### config.mk
export PLATFORM = asap7
export DESIGN_NAME = lu_serial_seq
export DESIGN_NICKNAME = d
export VERILOG_FILES = /design/src/rtl/lu_serial_seq.sv
export SDC_FILE = /design/constraint.sdc
export NUM_CORES = 1
export LEC_CHECK = 0
export ABC_AREA = 1
export BUFFER_PORTS_ARGS = -buffer_cell BUFx2_ASAP7_75t_R
export CAP_MARGIN = 20
export CORE_MARGIN = 1
export CORE_UTILIZATION = 50
export CORNER = TC
export CTS_CLUSTER_DIAMETER = 8
export DETAILED_ROUTE_END_ITERATION = 8
export HOLD_SLACK_MARGIN = 15.0
export PLACE_DENSITY = 0.76
export SLEW_MARGIN = 0
export SYNTH_ARGS = -nofsm -noshare
export SYNTH_HDL_FRONTEND = slang
export SYNTH_HIERARCHICAL = 1
export SYNTH_MINIMUM_KEEP_SIZE = 0
export SYNTH_SLANG_ARGS = --single-unit
### constraint.sdc
# times in ps, capacitances in fF
create_clock -name clk -period 670 [get_ports clk]
set_clock_uncertainty 10 [all_clocks]
set_input_delay 33.5 -clock clk [delete_from_list [all_inputs] [get_ports clk]]
set_output_delay 33.5 -clock clk [all_outputs]
set_load 1 [all_outputs]
### src/rtl/lu_serial_seq.sv
// Bit-serial sequencer that feeds one shared 1-bit logic unit cell LSB first
// and assembles a WIDTH-bit result behind valid/ready handshakes.

module lu_cell (
  input  logic a,
  input  logic b,
  input  logic select_op,
  input  logic select_group,
  output logic final_out
);
  logic base;

  // select_group picks OR over AND; select_op clear inverts (NAND/NOR)
  assign base      = select_group ? (a | b) : (a & b);
  assign final_out = select_op ? base : ~base;
endmodule

module lu_serial_seq #(
  parameter int WIDTH = 8,
  parameter int CW    = $clog2(WIDTH)
) (
  input  logic             clk,
  input  logic             reset,
  input  logic             in_valid,
  output logic             in_ready,
  input  logic [WIDTH-1:0] in_a,
  input  logic [WIDTH-1:0] in_b,
  input  logic [1:0]       in_op,
  output logic             out_valid,
  input  logic             out_ready,
  output logic [WIDTH-1:0] out_result,
  output logic [1:0]       out_op,
  output logic             busy
);
  localparam logic [1:0] IDLE = 2'd0;
  localparam logic [1:0] RUN  = 2'd1;
  localparam logic [1:0] DONE = 2'd2;

  localparam logic [CW-1:0] LAST = CW'(WIDTH - 1);

  logic [1:0]       state;
  logic [WIDTH-1:0] a_sr;
  logic [WIDTH-1:0] b_sr;
  logic [WIDTH-1:0] res_sr;
  logic [1:0]       op_r;
  logic [CW-1:0]    cnt;
  logic             lu_out;

  lu_cell u_lu (
    .a            (a_sr[0]),
    .b            (b_sr[0]),
    .select_op    (op_r[0]),
    .select_group (op_r[1]),
    .final_out    (lu_out)
  );

  always_ff @(posedge clk or posedge reset) begin
    if (reset) begin
      state  <= IDLE;
      a_sr   <= '0;
      b_sr   <= '0;
      res_sr <= '0;
      op_r   <= 2'b00;
      cnt    <= '0;
    end else begin
      case (state)
        IDLE: begin
          if (in_valid) begin
            a_sr  <= in_a;
            b_sr  <= in_b;
            op_r  <= in_op;
            cnt   <= '0;
            state <= RUN;
          end
        end
        RUN: begin
          // result fills from the MSB end so bit i lands in place after WIDTH shifts
          a_sr   <= a_sr >> 1;
          b_sr   <= b_sr >> 1;
          res_sr <= {lu_out, res_sr[WIDTH-1:1]};
          cnt    <= cnt + 1'b1;
          if (cnt == LAST)
            state <= DONE;
        end
        DONE: begin
          if (out_ready)
            state <= IDLE;
        end
        default: state <= IDLE;
      endcase
    end
  end

  assign in_ready   = (state == IDLE);
  assign out_valid  = (state == DONE);
  assign busy       = (state != IDLE);
  assign out_result = res_sr;
  assign out_op     = op_r;
endmodule
Word-level counts from Yosys, hierarchy flattened

Cells that the tools add are included.

Bits in registers: 31
Bits of input ports: 22
Output and inout bits: 13

Add/subtract/negate cells: 1
Eq/ne operators: 6
Mux-type cells: 12
Bitwise gates (word level): 3
Reductions and logical operators: 6

Operators with widths:

| operator              | number |
|---|---|
| $pmux W8 S2           | 2 |
| $mux W8               | 2 |
| $mux W2               | 3 |
| $pmux W2 S3           | 1 |
| $pmux W3 S2           | 1 |
| $ne A2 B2 Y1 const B  | 2 |
| $reduce_and A2 Y1     | 2 |
| $reduce_bool A2 Y1    | 2 |
| $add A3 B1 Y3 const B | 1 |
| $eq A3 B3 Y1 const B  | 1 |
| $mux W3               | 1 |
| $reduce_and A3 Y1     | 1 |
| $eq A2 B1 Y1 const B  | 1 |
| $eq A2 B2 Y1 const B  | 1 |
| $logic_not A2 Y1      | 1 |
| $mux W1               | 2 |
| $ne A2 B1 Y1 const B  | 1 |
| $and A1 B1 Y1         | 1 |
| $not A1 Y1            | 1 |
| $or A1 B1 Y1          | 1 |

Logic depth before layout (Yosys ltp)

Gate-level depths: netlist of run 1.

Depth in word-level cells: 4
Depth in mapped cells: 7
Gate-level depth less buffers: 6

By module

The synthesis of run 1 kept the hierarchy.

Modules (own cells, without submodules):

| module        | times used | cells an instance | area each (um^2) |
|---|---|---|---|
| lu_serial_seq | 1          | 183               | 24.946 |
| lu_cell       | 1          | 8                 | 0.773 |

Worst setup path before layout of run 1

OpenSTA, ideal clock, no wires.

Path kind: register -> register
Start point: register state[0]
End point: register a_sr[6]
Data arrival time: 190.0 ps
Required time: 636.5 ps
Slack: 446.4 ps
Cell stages (with the launch flop): 6
Path buffers: 1
Clock period less this slack: 223.6 ps
Path through: DFFASRHQNx1 > INVx1 > BUFx2 > AO21x1 > NAND2x1 > AOI21x1

Cells in the longest elaborated chain, start to end: 3

RTL lines:

| what                                                                | RTL line | RTL |
|---|---|---|
| start, declared                                                     | 41       | `logic [1:0] state;` |
| start signal, assigned                                              | 59       | `state <= IDLE;` |
| start signal, assigned                                              | 73       | `state <= RUN;` |
| start signal, assigned                                              | 83       | `state <= DONE;` |
| $eq A2 B1 Y1 / $logic_not A2 Y1 (equally long branches)             | 66       | `case (state)` |
| $reduce_bool A2 Y1 (no line) / $ne A2 B2 Y1 (equally long branches) | -        |  |
| $reduce_and A2 Y1 (no line)                                         | -        |  |
| end signal, assigned                                                | 69       | `a_sr <= in_a;` |
| end signal, assigned                                                | 78       | `a_sr <= a_sr >> 1;` |
| end, declared                                                       | 42       | `logic [WIDTH-1:0] a_sr;` |

Several ways; a longest one is shown, not always the timed one.
A chain may end at the register's enable or synchronous reset.

Final worst setup path of run 1

Start point: register state[1]
End point: register b_sr[3]

Cells in the longest elaborated chain, start to end: 3

RTL lines:

| what                                                                | RTL line | RTL |
|---|---|---|
| $eq A2 B1 Y1 / $logic_not A2 Y1 (equally long branches)             | 66       |  |
| $reduce_bool A2 Y1 (no line) / $ne A2 B2 Y1 (equally long branches) | -        |  |
| $reduce_and A2 Y1 (no line)                                         | -        |  |
| end signal, assigned                                                | 70       | `b_sr <= in_b;` |
| end signal, assigned                                                | 79       | `b_sr <= b_sr >> 1;` |
| end, declared                                                       | 43       | `logic [WIDTH-1:0] b_sr;` |

Several ways; a longest one is shown, not always the timed one.

==> flow_metrics.py, run 1 <==
metrics = {
    "global_routing": {
        "grt_max_degree": 34,
        "grt-ovfl-total": 0,
        "grt_pass1_vias": 1722,
        "grtUsageTotal_pct": 6.643,
        "grt_pass1_wl_um": 725,
    },
    "logic_synthesis": {
        "synthAdderAreaFrac_pct": 0,
        "yosys_warnings": 33,
        "synth_compound_area_share_pct": 19.90,
        "syn_area_um2": 25.72,
        "postSynthAreaPerCell_um2": 0.1347,
        "yosysSeqAreaShare_pct": 45.69,
        "ys_ff_latch": 31,
        "synth_xor_area_share_pct": 0.6236,
        "synth_comb_area_leader": "simple AND/OR/NAND/NOR gates",
        "yosysUniqueCellTypes": 21,
        "synth_cells": 191,
        "synth-simple-area-share_pct": 23.98,
    },
    "detailed_routing": {
        "drt-m2-wl_um": 166,
        "firstDrtPassIters": 2,
        "m3_length_um": 210,
        "antenna_left": 0,
        "post-route-drc-count": 0,
        "drt_iter0_drc": 30,
        "wirelength_um": 433,
        "wl_m4_um": 33,
        "avgRoutedWirePerCell_um": 1.274,
        "via_count": 1858,
        "vias_per_cell": 5.465,
    },
    "setup_path": {
        "slowest_delay_ps": 123,
        "path_common_cell": "AOI21x1",
        "reg2reg_slack_ps": 314,
        "rr_endpoint": "b_sr[3]$_DFFE_PP0P_",
        "path_class": "flop to flop",
        "r2r_start": "state[1]$_DFFE_PP0P_",
        "crit_path_top_delay_cell": "DFFASRHQNx1",
        "critPathArrivalTime_ps": 378,
        "critPathLaunchType": "flop",
        "worstSetupEndpointType": "flop",
        "crit_fanout": 18,
        "path_cells": "INVx2 > AOI21x1 > BUFx10 > BUFx3 > NOR2x1 > AOI21x1",
        "required_ps": 693,
        "r2r_cells": 6,
    },
    "sta": {
        "grt_setup_unrepaired": "no",
        "fmax_mhz": 2811,
        "period_share_pct": 53.09,
        "slew_violations": 0,
        "max_slew_margin_pct": 17.86,
        "worstMarginPinSlew_ps": 262.9,
        "fin_setup_tns_ps": 0,
        "fin_crit_ps": 355.7,
        "finalSetupViolations": 0,
        "hold_violations": 0,
        "hold_slack_ps": 22.27,
    },
    "final_layout": {
        "diodes": 0,
        "drive_gt1_share_pct": 30.21,
        "area_growth_pct": 30.44,
        "fin_nets": 309,
        "final_area_um2": 33.55,
    },
    "power": {
        "power.leakage_nw": 21.41,
        "powerDensity_nw_per_um2": 9299,
        "power_w": 0.0003120,
        "irDropWorstVdd_mv": 1.968,
    },
    "cts": {
        "h-tree-depth": 2,
        "cts_made_buffers": 5,
        "cts_resized": 0,
        "cts.clk_slew.worst_paths_ps": 31,
        "cts-root-buf": "BUFx2",
        "clk_latency_ps": 51,
        "cts_tree": "built",
        "clock-sinks": 31,
        "cts_buffer_depth": 2,
    },
    "floorplanning": {
        "die_w_um": 9.172,
        "rows": 26,
        "ios": 35,
        "dieArea_um2": 84.13,
        "fp.coreArea_um2": 50.04,
        "dieHeight_um": 9.172,
        "start_util_pct": 51.40,
    },
    "run": {
        "max_cap_viol_count": 0,
    },
    "placement": {
        "io_buffers": 34,
        "finalWeightedCongestion": 0.4963,
        "hpwl_um": 297,
        "place_area_um2": 30.40,
    },
    "min_path": {
        "hp-start": "in_valid",
        "worst_hold_path_type": "primary input to flop",
        "holdPathEnd": "state[0]$_DFFE_PP0P_",
        "holdPathStages": 4,
    },
    "run_status": {
        "status": "completed",
    },
}
==> cell type report <==
class | instances | area, µm²
Fill cell | 276 | 16.49
Sequential cell | 31 | 11.75
Multi-Input combinational cell | 115 | 11.45
Timing Repair Buffer | 68 | 5.103
Inverter | 35 | 1.560
Tap cell | 52 | 1.516
Tie cell | 31 | 1.356
Clock buffer | 7 | 0.7436
Clock inverter | 1 | 0.07290
==> routing by layer <==
| metal | share of wire, % | track usage (%) | up-vias |
|---|---|---|---|
| M1 | - | - | 743 |
| M2 | 38 | 14.12 | 1005 |
| M7 | 0 | 0 | - |
| M4 | 7.6 | 2.778 | 34 |
| M3 | 48 | 12.73 | 76 |
| M5 | 5.3 | 2.953 | 0 |
| M6 | 0 | 0 | 0 |
==> sequential cells by signal, indices dropped and copies added (netlist names) <==
name / cells
a_sr: 8
out_op: 2
state: 2
out_result: 8
cnt: 3
b_sr: 8
==> cell usage after synthesis <==
cell type / number / area share (%)
AOI21x1: 19 / 8.6
NOR2x2: 2 / 1.1
AND2x2: 1 / 0.34
AO31x2: 1 / 0.91
OA21x2: 1 / 0.40
INVx1: 33 / 5.6
NAND2x1: 30 / 10
TIEHIx1: 1 / 0.17
OR2x2: 2 / 0.68
BUFx3: 3 / 1.0
NAND2x2: 1 / 0.57
BUFx2: 3 / 0.85
OAI21x1: 1 / 0.45
BUFx6f: 3 / 1.7
DFFASRHQNx1: 31 / 46
NOR3x1: 3 / 1.9
INVx2: 2 / 0.45
AO21x1: 23 / 7.8
OAI22x1: 3 / 1.7
XNOR2x2: 1 / 0.62
NOR2x1: 27 / 9.2
==> how the worst max path moves through the flow <==
| stage | startpoint | endpoint | cells past startpoint |
|---|---|---|---|
| 6_report | state[1]$_DFFE_PP0P_ | b_sr[3]$_DFFE_PP0P_ | 6 |
| 5_1_grt | state[1]$_DFFE_PP0P_ | b_sr[4]$_DFFE_PP0P_ | 6 |
| 4_1_cts | state[1]$_DFFE_PP0P_ | b_sr[2]$_DFFE_PP0P_ | 6 |
| 3_5_place_dp | state[1]$_DFFE_PP0P_ | b_sr[2]$_DFFE_PP0P_ | 6 |
| 3_3_place_gp | state[1]$_DFFE_PP0P_ | b_sr[2]$_DFFE_PP0P_ | 5 |
| 2_1_floorplan | state[0]$_DFFE_PP0P_ | a_sr[6]$_DFFE_PP0P_ | 5 |
==> power breakdown <==
group	internal, W	switching, W	leakage (nW)
registers	0.0000910	0.0000221	5.49
logic	0.0000693	0.0000907	15.0
clock network	0.0000194	0.0000194	0.964
==> per-stage QoR <==
stage | instances | util, % | setup WS (ps)
2_1_floorplan | 221 | - | 446.4
3_3_place_gp | 299 | 60.34 | 291.9
3_5_place_dp | 300 | 60.75 | 317.9
4_1_cts | 340 | 67.05 | 316.9
5_1_grt | 340 | 67.05 | 301.7
6_report | 340 | 67.05 | 314.3
==> critical path: cells and delay by family, from the launching register on <==
family	cells	cell delay, ps
DFF	1	122
buffers and inverters	3	117
AOI/OAI and AO/OA	2	63
and+or+nand+nor	1	21
==> cell usage in the layout (no fill, tap or decap) <==
| cell | count |
|---|---|
| OR2x2 | 2 |
| BUFx10 | 2 |
| NOR2x1 | 27 |
| BUFx2 | 71 |
| NAND2x2 | 1 |
| NAND2x1 | 30 |
| AOI21x1 | 19 |
| INVx1 | 33 |
| OAI21x1 | 1 |
| NOR3x1 | 3 |
| AND2x2 | 1 |
| XNOR2x2 | 1 |
| TIEHIx1 | 31 |
| AO21x1 | 23 |
| AO31x2 | 1 |
| OA21x2 | 1 |
| DFFASRHQNx1 | 31 |
| NOR2x2 | 2 |
| BUFx8 | 1 |
| BUFx3 | 1 |
| INVx3 | 1 |
| OAI22x1 | 3 |
| INVx2 | 2 |
==> cells by family after synthesis <==
family / Yosys count
AO/OA/AOI/OAI: 48
flip-flops: 31
XOR/XNOR: 1
AND/OR/NAND/NOR: 66
other: 1
buffers and inverters: 44
==> what timing repair did <==
item,CTS,global route
hold endpoints to repair,20,0
hold buffers,32,0
setup buffers,0,0
Power figures use the tool's default switching activity.
==> inputs of run 2 (changes only) <==
==> constraint.sdc (replaced) <==
# times in ps, capacitances in fF
create_clock -name clk -period 339 [get_ports clk]
set_clock_uncertainty 10 [all_clocks]
set_input_delay 16.95 -clock clk [delete_from_list [all_inputs] [get_ports clk]]
set_output_delay 16.95 -clock clk [all_outputs]
set_load 1 [all_outputs]
==> run 2 against run 1 <==
Final cell count rose by 6.8%; count of clock-buffer cells in the layout did not move; worst hold slack got worse by 5.9 ps; wire length rose by 14%; cell area rose by 4.9%; sequential cell count did not move; register-to-register slack got worse by 250 ps; die area did not move; critical path type is now flop to output port; critical endpoint is now out_valid; highest routed layer unchanged.
==> flow_metrics.py, run 2 (same netlist as run 1, synthesis figures left out) <==
metrics = {
    "setup_path": {
        "crit_fanout": 16,
        "slowest_delay_ps": 83,
        "critPathBufInv": 2,
        "required_ps": 312,
        "critPathLaunchType": "flop",
        "path_class": "flop to output port",
        "r2r_start": "state[1]$_DFFE_PP0P_",
        "rr_endpoint": "out_op[1]$_DFFE_PP0P_",
        "path_delay_family": "buffers and inverters",
        "critPathArrivalTime_ps": 259,
        "crit_path_top_delay_cell": "DFFASRHQNx1",
        "reg2reg_slack_ps": 65,
        "worstSetupEndpointType": "output port",
        "path_cells": "INVx1 > NOR2x1 > BUFx2",
        "r2r_cells": 7,
    },
    "cts": {
        "cts_buffer_depth": 2,
        "cts_tree": "built",
        "cts_made_buffers": 5,
        "cts_setup_buffers": 0,
        "h-tree-depth": 2,
        "clock-sinks": 31,
        "cts_resized": 0,
        "cts.clk_slew.worst_paths_ps": 33,
        "clk_latency_ps": 52,
        "cts-root-buf": "BUFx2",
        "hold_buffers": 53,
    },
    "final_layout": {
        "multiInputGateArea_um2": 11.45,
        "ff_latch_area_um2": 11.75,
        "most-common-layout-cells": "92 x BUFx2, 33 x INVx1, 31 x DFFASRHQNx1, 31 x TIEHIx1, 30 x NAND2x1",
        "final_common_cell": "BUFx2",
        "drive_gt1_share_pct": 35.37,
        "area_growth_pct": 36.85,
        "final_area_um2": 35.20,
        "finalNonFillerCells": 363,
        "diodes": 0,
        "nFillCells": 276,
        "fin_nets": 332,
    },
    "detailed_routing": {
        "vias_per_cell": 5.309,
        "drt_iter0_drc": 20,
        "antenna_left": 0,
        "wirelength_um": 493,
        "drt-m2-wl_um": 170,
        "wl_m4_um": 37,
        "via_count": 1927,
        "firstDrtPassIters": 4,
        "post-route-drc-count": 0,
        "m3_length_um": 262,
        "avgRoutedWirePerCell_um": 1.358,
    },
    "sta": {
        "hold_slack_ps": 16.35,
        "slew_violations": 0,
        "worstMarginPinSlew_ps": 128.1,
        "grt_setup_unrepaired": "no",
        "hold_violations": 0,
        "period_share_pct": 84.23,
        "fin_setup_tns_ps": 0,
        "finalSetupViolations": 0,
        "max_slew_margin_pct": 59.97,
        "fmax_mhz": 3502,
        "fin_crit_ps": 285.6,
    },
    "floorplanning": {
        "rows": 26,
        "dieHeight_um": 9.172,
        "ios": 35,
        "start_util_pct": 51.40,
        "die_w_um": 9.172,
        "fp.coreArea_um2": 50.04,
        "dieArea_um2": 84.13,
    },
    "global_routing": {
        "grt_pass1_wl_um": 826,
        "grtUsageTotal_pct": 7.612,
        "grt_pass1_vias": 1928,
        "grt-ovfl-total": 0,
        "grt_max_degree": 30,
    },
    "power": {
        "power.leakage_nw": 23.03,
        "irDropWorstVdd_mv": 4.117,
        "power_w": 0.0006203,
        "powerDensity_nw_per_um2": 17620,
    },
    "min_path": {
        "worst_hold_path_type": "primary input to async pin",
    },
    "placement": {
        "hpwl_um": 309,
        "place_area_um2": 30.52,
        "io_buffers": 34,
        "dp_cells": 302,
        "finalWeightedCongestion": 0.5055,
    },
    "run_status": {
        "status": "completed",
    },
    "run": {
        "max_cap_viol_count": 0,
    },
}
## run 2: cell type report
| type | instances | share of cell area, % |
|---|---|---|
| Tie cell | 31 | 3.853 |
| Sequential cell | 31 | 33.39 |
| Timing Repair Buffer | 91 | 19.18 |
| Clock inverter | 1 | 0.2071 |
| Inverter | 35 | 4.432 |
| Multi-Input combinational cell | 115 | 32.52 |
| Tap cell | 52 | 4.308 |
| Clock buffer | 7 | 2.113 |
## run 2: how the worst max path moves through the flow
stage,slack (ps),start,to,depth (start not counted)
detailed placement,95,state[0]$_DFFE_PP0P_,out_result[5]$_DFFE_PP0P_,4
finish,53,state[0]$_DFFE_PP0P_,out_valid,3
CTS,56,state[0]$_DFFE_PP0P_,out_valid,3
global placement,99,state[0]$_DFFE_PP0P_,b_sr[2]$_DFFE_PP0P_,4
floorplan,115,state[0]$_DFFE_PP0P_,a_sr[6]$_DFFE_PP0P_,5
global route,43,state[0]$_DFFE_PP0P_,out_valid,3
## run 2: tightest hold or removal path, delay by kind of cell
family	cells	cell delay, ps
buf+inv	5	96
## run 2: metrics by stage
| step | setup slack (ps) | util [%] |
|---|---|---|
| after global placement | 99.16 | 60.98 |
| final | 53.44 | 70.34 |
| after CTS | 56.35 | 70.34 |
| after global routing | 42.56 | 70.34 |
| after detailed placement | 94.73 | 60.98 |
| after floorplan | 115.4 | - |
## run 2: where the power goes
part | switching [W] | internal (W) | leakage [nW] | total, W
Combinational | 0.000184 | 0.000139 | 16.6 | 0.000322
Clock | 0.0000389 | 0.0000383 | 0.964 | 0.0000772
Sequential | 0.0000409 | 0.000180 | 5.49 | 0.000221
## run 2: metal layers
metal	global-route usage (%)	part of all wire, %	vias to the layer above
M1	-	-	789
M2	15.68	34	1015
M3	16.00	53	95
M4	2.538	7.5	28
M5	2.653	4.7	0
M6	0	0	0
M7	0	0	-
==> inputs of run 3 (changes only) <==
--- a/config.mk
+++ b/config.mk
@@ -5,7 +5,7 @@
 export SDC_FILE = /design/constraint.sdc
 export NUM_CORES = 1
 export LEC_CHECK = 0
-export ABC_AREA = 1
+export ABC_AREA = 0
 export BUFFER_PORTS_ARGS = -buffer_cell BUFx2_ASAP7_75t_R
 export CAP_MARGIN = 20
 export CORE_MARGIN = 1
==> constraint.sdc (replaced) <==
# times in ps, capacitances in fF
create_clock -name clk -period 263 [get_ports clk]
set_clock_uncertainty 10 [all_clocks]
set_input_delay 13.15 -clock clk [delete_from_list [all_inputs] [get_ports clk]]
set_output_delay 13.15 -clock clk [all_outputs]
set_load 1 [all_outputs]
==> run 3 against run 2 <==
Core utilization decreased by 0.73 points; cell area down 8.5%; setup slack got worse by 46 ps; critical path type unchanged; count of clock-buffer cells in the layout rose by 1; register-to-register slack got worse by 41 ps; critical path depth did not move; non-clock buffer count shrank 13; combinational power increased by 19%; sequential cell count stayed put; synthesized area fell by 7.0%; global-route usage fell by 0.41 points; wire length is 13% lower.
==> flow_metrics.py, run 3 <==
metrics = {
    "run_status": {
        "status": "completed",
    },
    "cts": {
        "cts_made_buffers": 5,
        "h-tree-depth": 2,
        "cts_buffer_depth": 2,
        "clk_latency_ps": 51,
        "cts-root-buf": "BUFx2",
        "cts.clk_slew.worst_paths_ps": 29,
        "cts_tree": "built",
        "clock-sinks": 31,
    },
    "final_layout": {
        "multiInputGateArea_um2": 9.492,
        "nFillCells": 266,
        "drive_gt1_share_pct": 46.59,
        "final_common_cell": "BUFx2",
        "fin_nets": 300,
        "most-common-layout-cells": "78 x BUFx2, 34 x INVx1, 31 x DFFASRHQNx1, 31 x TIEHIx1, 26 x OA21x2",
        "ff_latch_area_um2": 11.75,
        "diodes": 0,
        "final_area_um2": 32.22,
        "area_growth_pct": 34.76,
    },
    "floorplanning": {
        "start_util_pct": 51.65,
        "rows": 25,
        "die_w_um": 8.915,
        "fp.coreArea_um2": 46.29,
        "dieArea_um2": 79.48,
        "ios": 35,
        "dieHeight_um": 8.915,
    },
    "power": {
        "p_sw_w": 0.0002495,
        "netSwitchingFraction_pct": 34.35,
        "cellInternalPower_w": 0.0004767,
        "power.share.clock_pct": 12.2,
        "comb_power_share_pct": 52.8,
        "power.leakage_nw": 23.18,
        "irDropWorstVdd_mv": 4.940,
        "powerDensity_nw_per_um2": 22540,
        "seqPwrFrac_pct": 34.9,
    },
    "logic_synthesis": {
        "synthTopCellsByCount": "34 x INVx1, 31 x DFFASRHQNx1, 26 x OA21x2",
        "ys_ff_latch": 31,
        "yosysSeqAreaShare_pct": 49.15,
        "async_flop_share_pct": 100.0,
        "yosys_warnings": 33,
        "synth_cells": 173,
        "syn_area_um2": 23.91,
        "yosysUniqueCellTypes": 23,
        "synth_top_area_share_pct": 49.15,
        "yosys.area.top_type": "DFFASRHQNx1",
        "yosysMostFrequentCell": "INVx1",
        "synth_area_leaders": "DFFASRHQNx1 49%, OA21x2 11%, INVx1 6.2%",
        "postSynthAreaPerCell_um2": 0.1382,
        "synthFlopType": "DFFASRHQNx1",
    },
    "sta": {
        "grt_setup_unrepaired": "yes",
        "finalSetupViolations": 0,
        "fmax_mhz": 3908,
        "hold_violations": 0,
        "period_share_pct": 97.29,
        "fin_ws_ps": 7.120,
        "max_slew_margin_pct": 70.12,
        "worstMarginPinSlew_ps": 95.62,
        "slew_violations": 0,
        "fin_crit_ps": 255.9,
    },
    "setup_path": {
        "rr_endpoint": "b_sr[5]$_DFFE_PP0P_",
        "critPathLaunchType": "flop",
        "critPathArrivalTime_ps": 233,
        "r2r_start": "state[0]$_DFFE_PP0P_",
        "reg2reg_slack_ps": 25,
        "required_ps": 240,
        "crit_fanout": 9,
        "r2r_cells": 4,
        "cp-startpoint": "state[1]$_DFFE_PP0P_",
        "worstSetupEndpointType": "output port",
        "path_class": "flop to output port",
    },
    "detailed_routing": {
        "antenna_left": 0,
        "wirelength_um": 431,
        "firstDrtPassIters": 4,
        "avgRoutedWirePerCell_um": 1.310,
        "vias_per_cell": 5.498,
        "via_count": 1809,
        "post-route-drc-count": 0,
        "drt_iter0_drc": 22,
    },
    "global_routing": {
        "grt_max_degree": 39,
        "grt_pass1_wl_um": 715,
        "grt_pass1_vias": 1721,
        "grt.m2_usage_pct": 15.42,
        "grt-ovfl-total": 0,
        "globalRoutem4Util_pct": 3.253,
        "grtUsageTotal_pct": 7.202,
        "grt.busiest_layer": "M2",
        "grt_util_m3_pct": 13.35,
    },
    "min_path": {
        "worst_hold_path_type": "primary input to async pin",
    },
    "placement": {
        "io_buffers": 34,
        "place_area_um2": 28.58,
        "finalWeightedCongestion": 0.4871,
        "hpwl_um": 283,
        "place_ws_ps": 34.48,
    },
    "run": {
        "max_cap_viol_count": 0,
    },
}
run 3: cell count changes after synthesis, moves of 16 or more:
cell     previous run  this run
AOI21x1            19         0
AO21x1             23         7
NAND2x1            30         1
AND3x1              0        16
OA21x2              1        26
run 3: how the worst max path moves through the flow:
stage | to | depth (start not counted)
finish | out_valid | 3
global placement | out_op[0]$_DFFE_PP0P_ | 4
CTS | out_valid | 3
detailed placement | out_op[1]$_DFFE_PP0P_ | 4
floorplan | cnt[2]$_DFFE_PP0P_ | 5
global route | out_valid | 3
run 3: cell families (layout without fill, tap and decap cells):
kind of cell             after synthesis  count (layout)  synth area share (%)
AO/OA/AOI/OAI                         51              51                 21.83
AND/OR/NAND/NOR                       44              44                 16.59
buffers and inverters                 44             120                 10.98
flip-flops                            31              31                 49.15
adder cells (fa/ha/maj)                1               1                0.5488
other                                  1              31                0.1829
XOR/XNOR                               1               1                0.7317
run 3: worst max-delay path: stages, from the launching register on:
cell	delay, ps
DFFASRHQNx1	84
INVx1	42
AND2x2	35
BUFx2	20
run 3: layer usage:
layer / vias to the layer above / routed length [µm] / share of wire [%]
M1: 733 / - / -
M2: 968 / 166 / 39
M3: 78 / 204 / 47
M4: 30 / 36 / 8.4
M5: 0 / 24 / 5.6
M6: 0 / 0 / 0
M7: - / 0 / 0
run 3: power by group through the flow:
stage | clock [W] | combinational [W] | sequential [W]
after floorplan | 0 | 0.000316 | 0.000253
after global placement | 0 | 0.000349 | 0.000257
after detailed placement | 0 | 0.000351 | 0.000258
after CTS | 0.0000897 | 0.000379 | 0.000254
after global routing | 0.0000941 | 0.000401 | 0.000257
final | 0.0000888 | 0.000384 | 0.000254
run 3: cell type report:
type,instances,share of cell area [%]
clock buffers,8,2.217
inverters,34,4.615
multi-input cells,97,29.46
flip-flops and latches,31,36.47
well taps,50,4.525
tie cells,31,4.208
repair buffers,78,18.51
run 3: metrics by stage:
step / std cells / utilization (%) / hold slack, ps / power, W / TNS [ps]
5_1_grt: 329 / 69.61 / 15.92 / 0.0007525 / -1.984
6_report: 329 / 69.61 / 14.57 / 0.0007262 / 0
2_1_floorplan: 203 / - / 13.70 / 0.0005695 / 0
3_3_place_gp: 282 / 61.73 / 31.15 / 0.0006061 / 0
4_1_cts: 327 / 69.17 / 16.14 / 0.0007229 / 0
3_5_place_dp: 282 / 61.73 / 30.61 / 0.0006092 / 0
run 3: repair_timing:
item	in CTS	in global routing
pin swaps	0	0
endpoints found under the hold margin	54	0
gates resized for setup	2	2
hold buffers	37	0
endpoints found under the setup margin	3	3
setup buffers	0	2
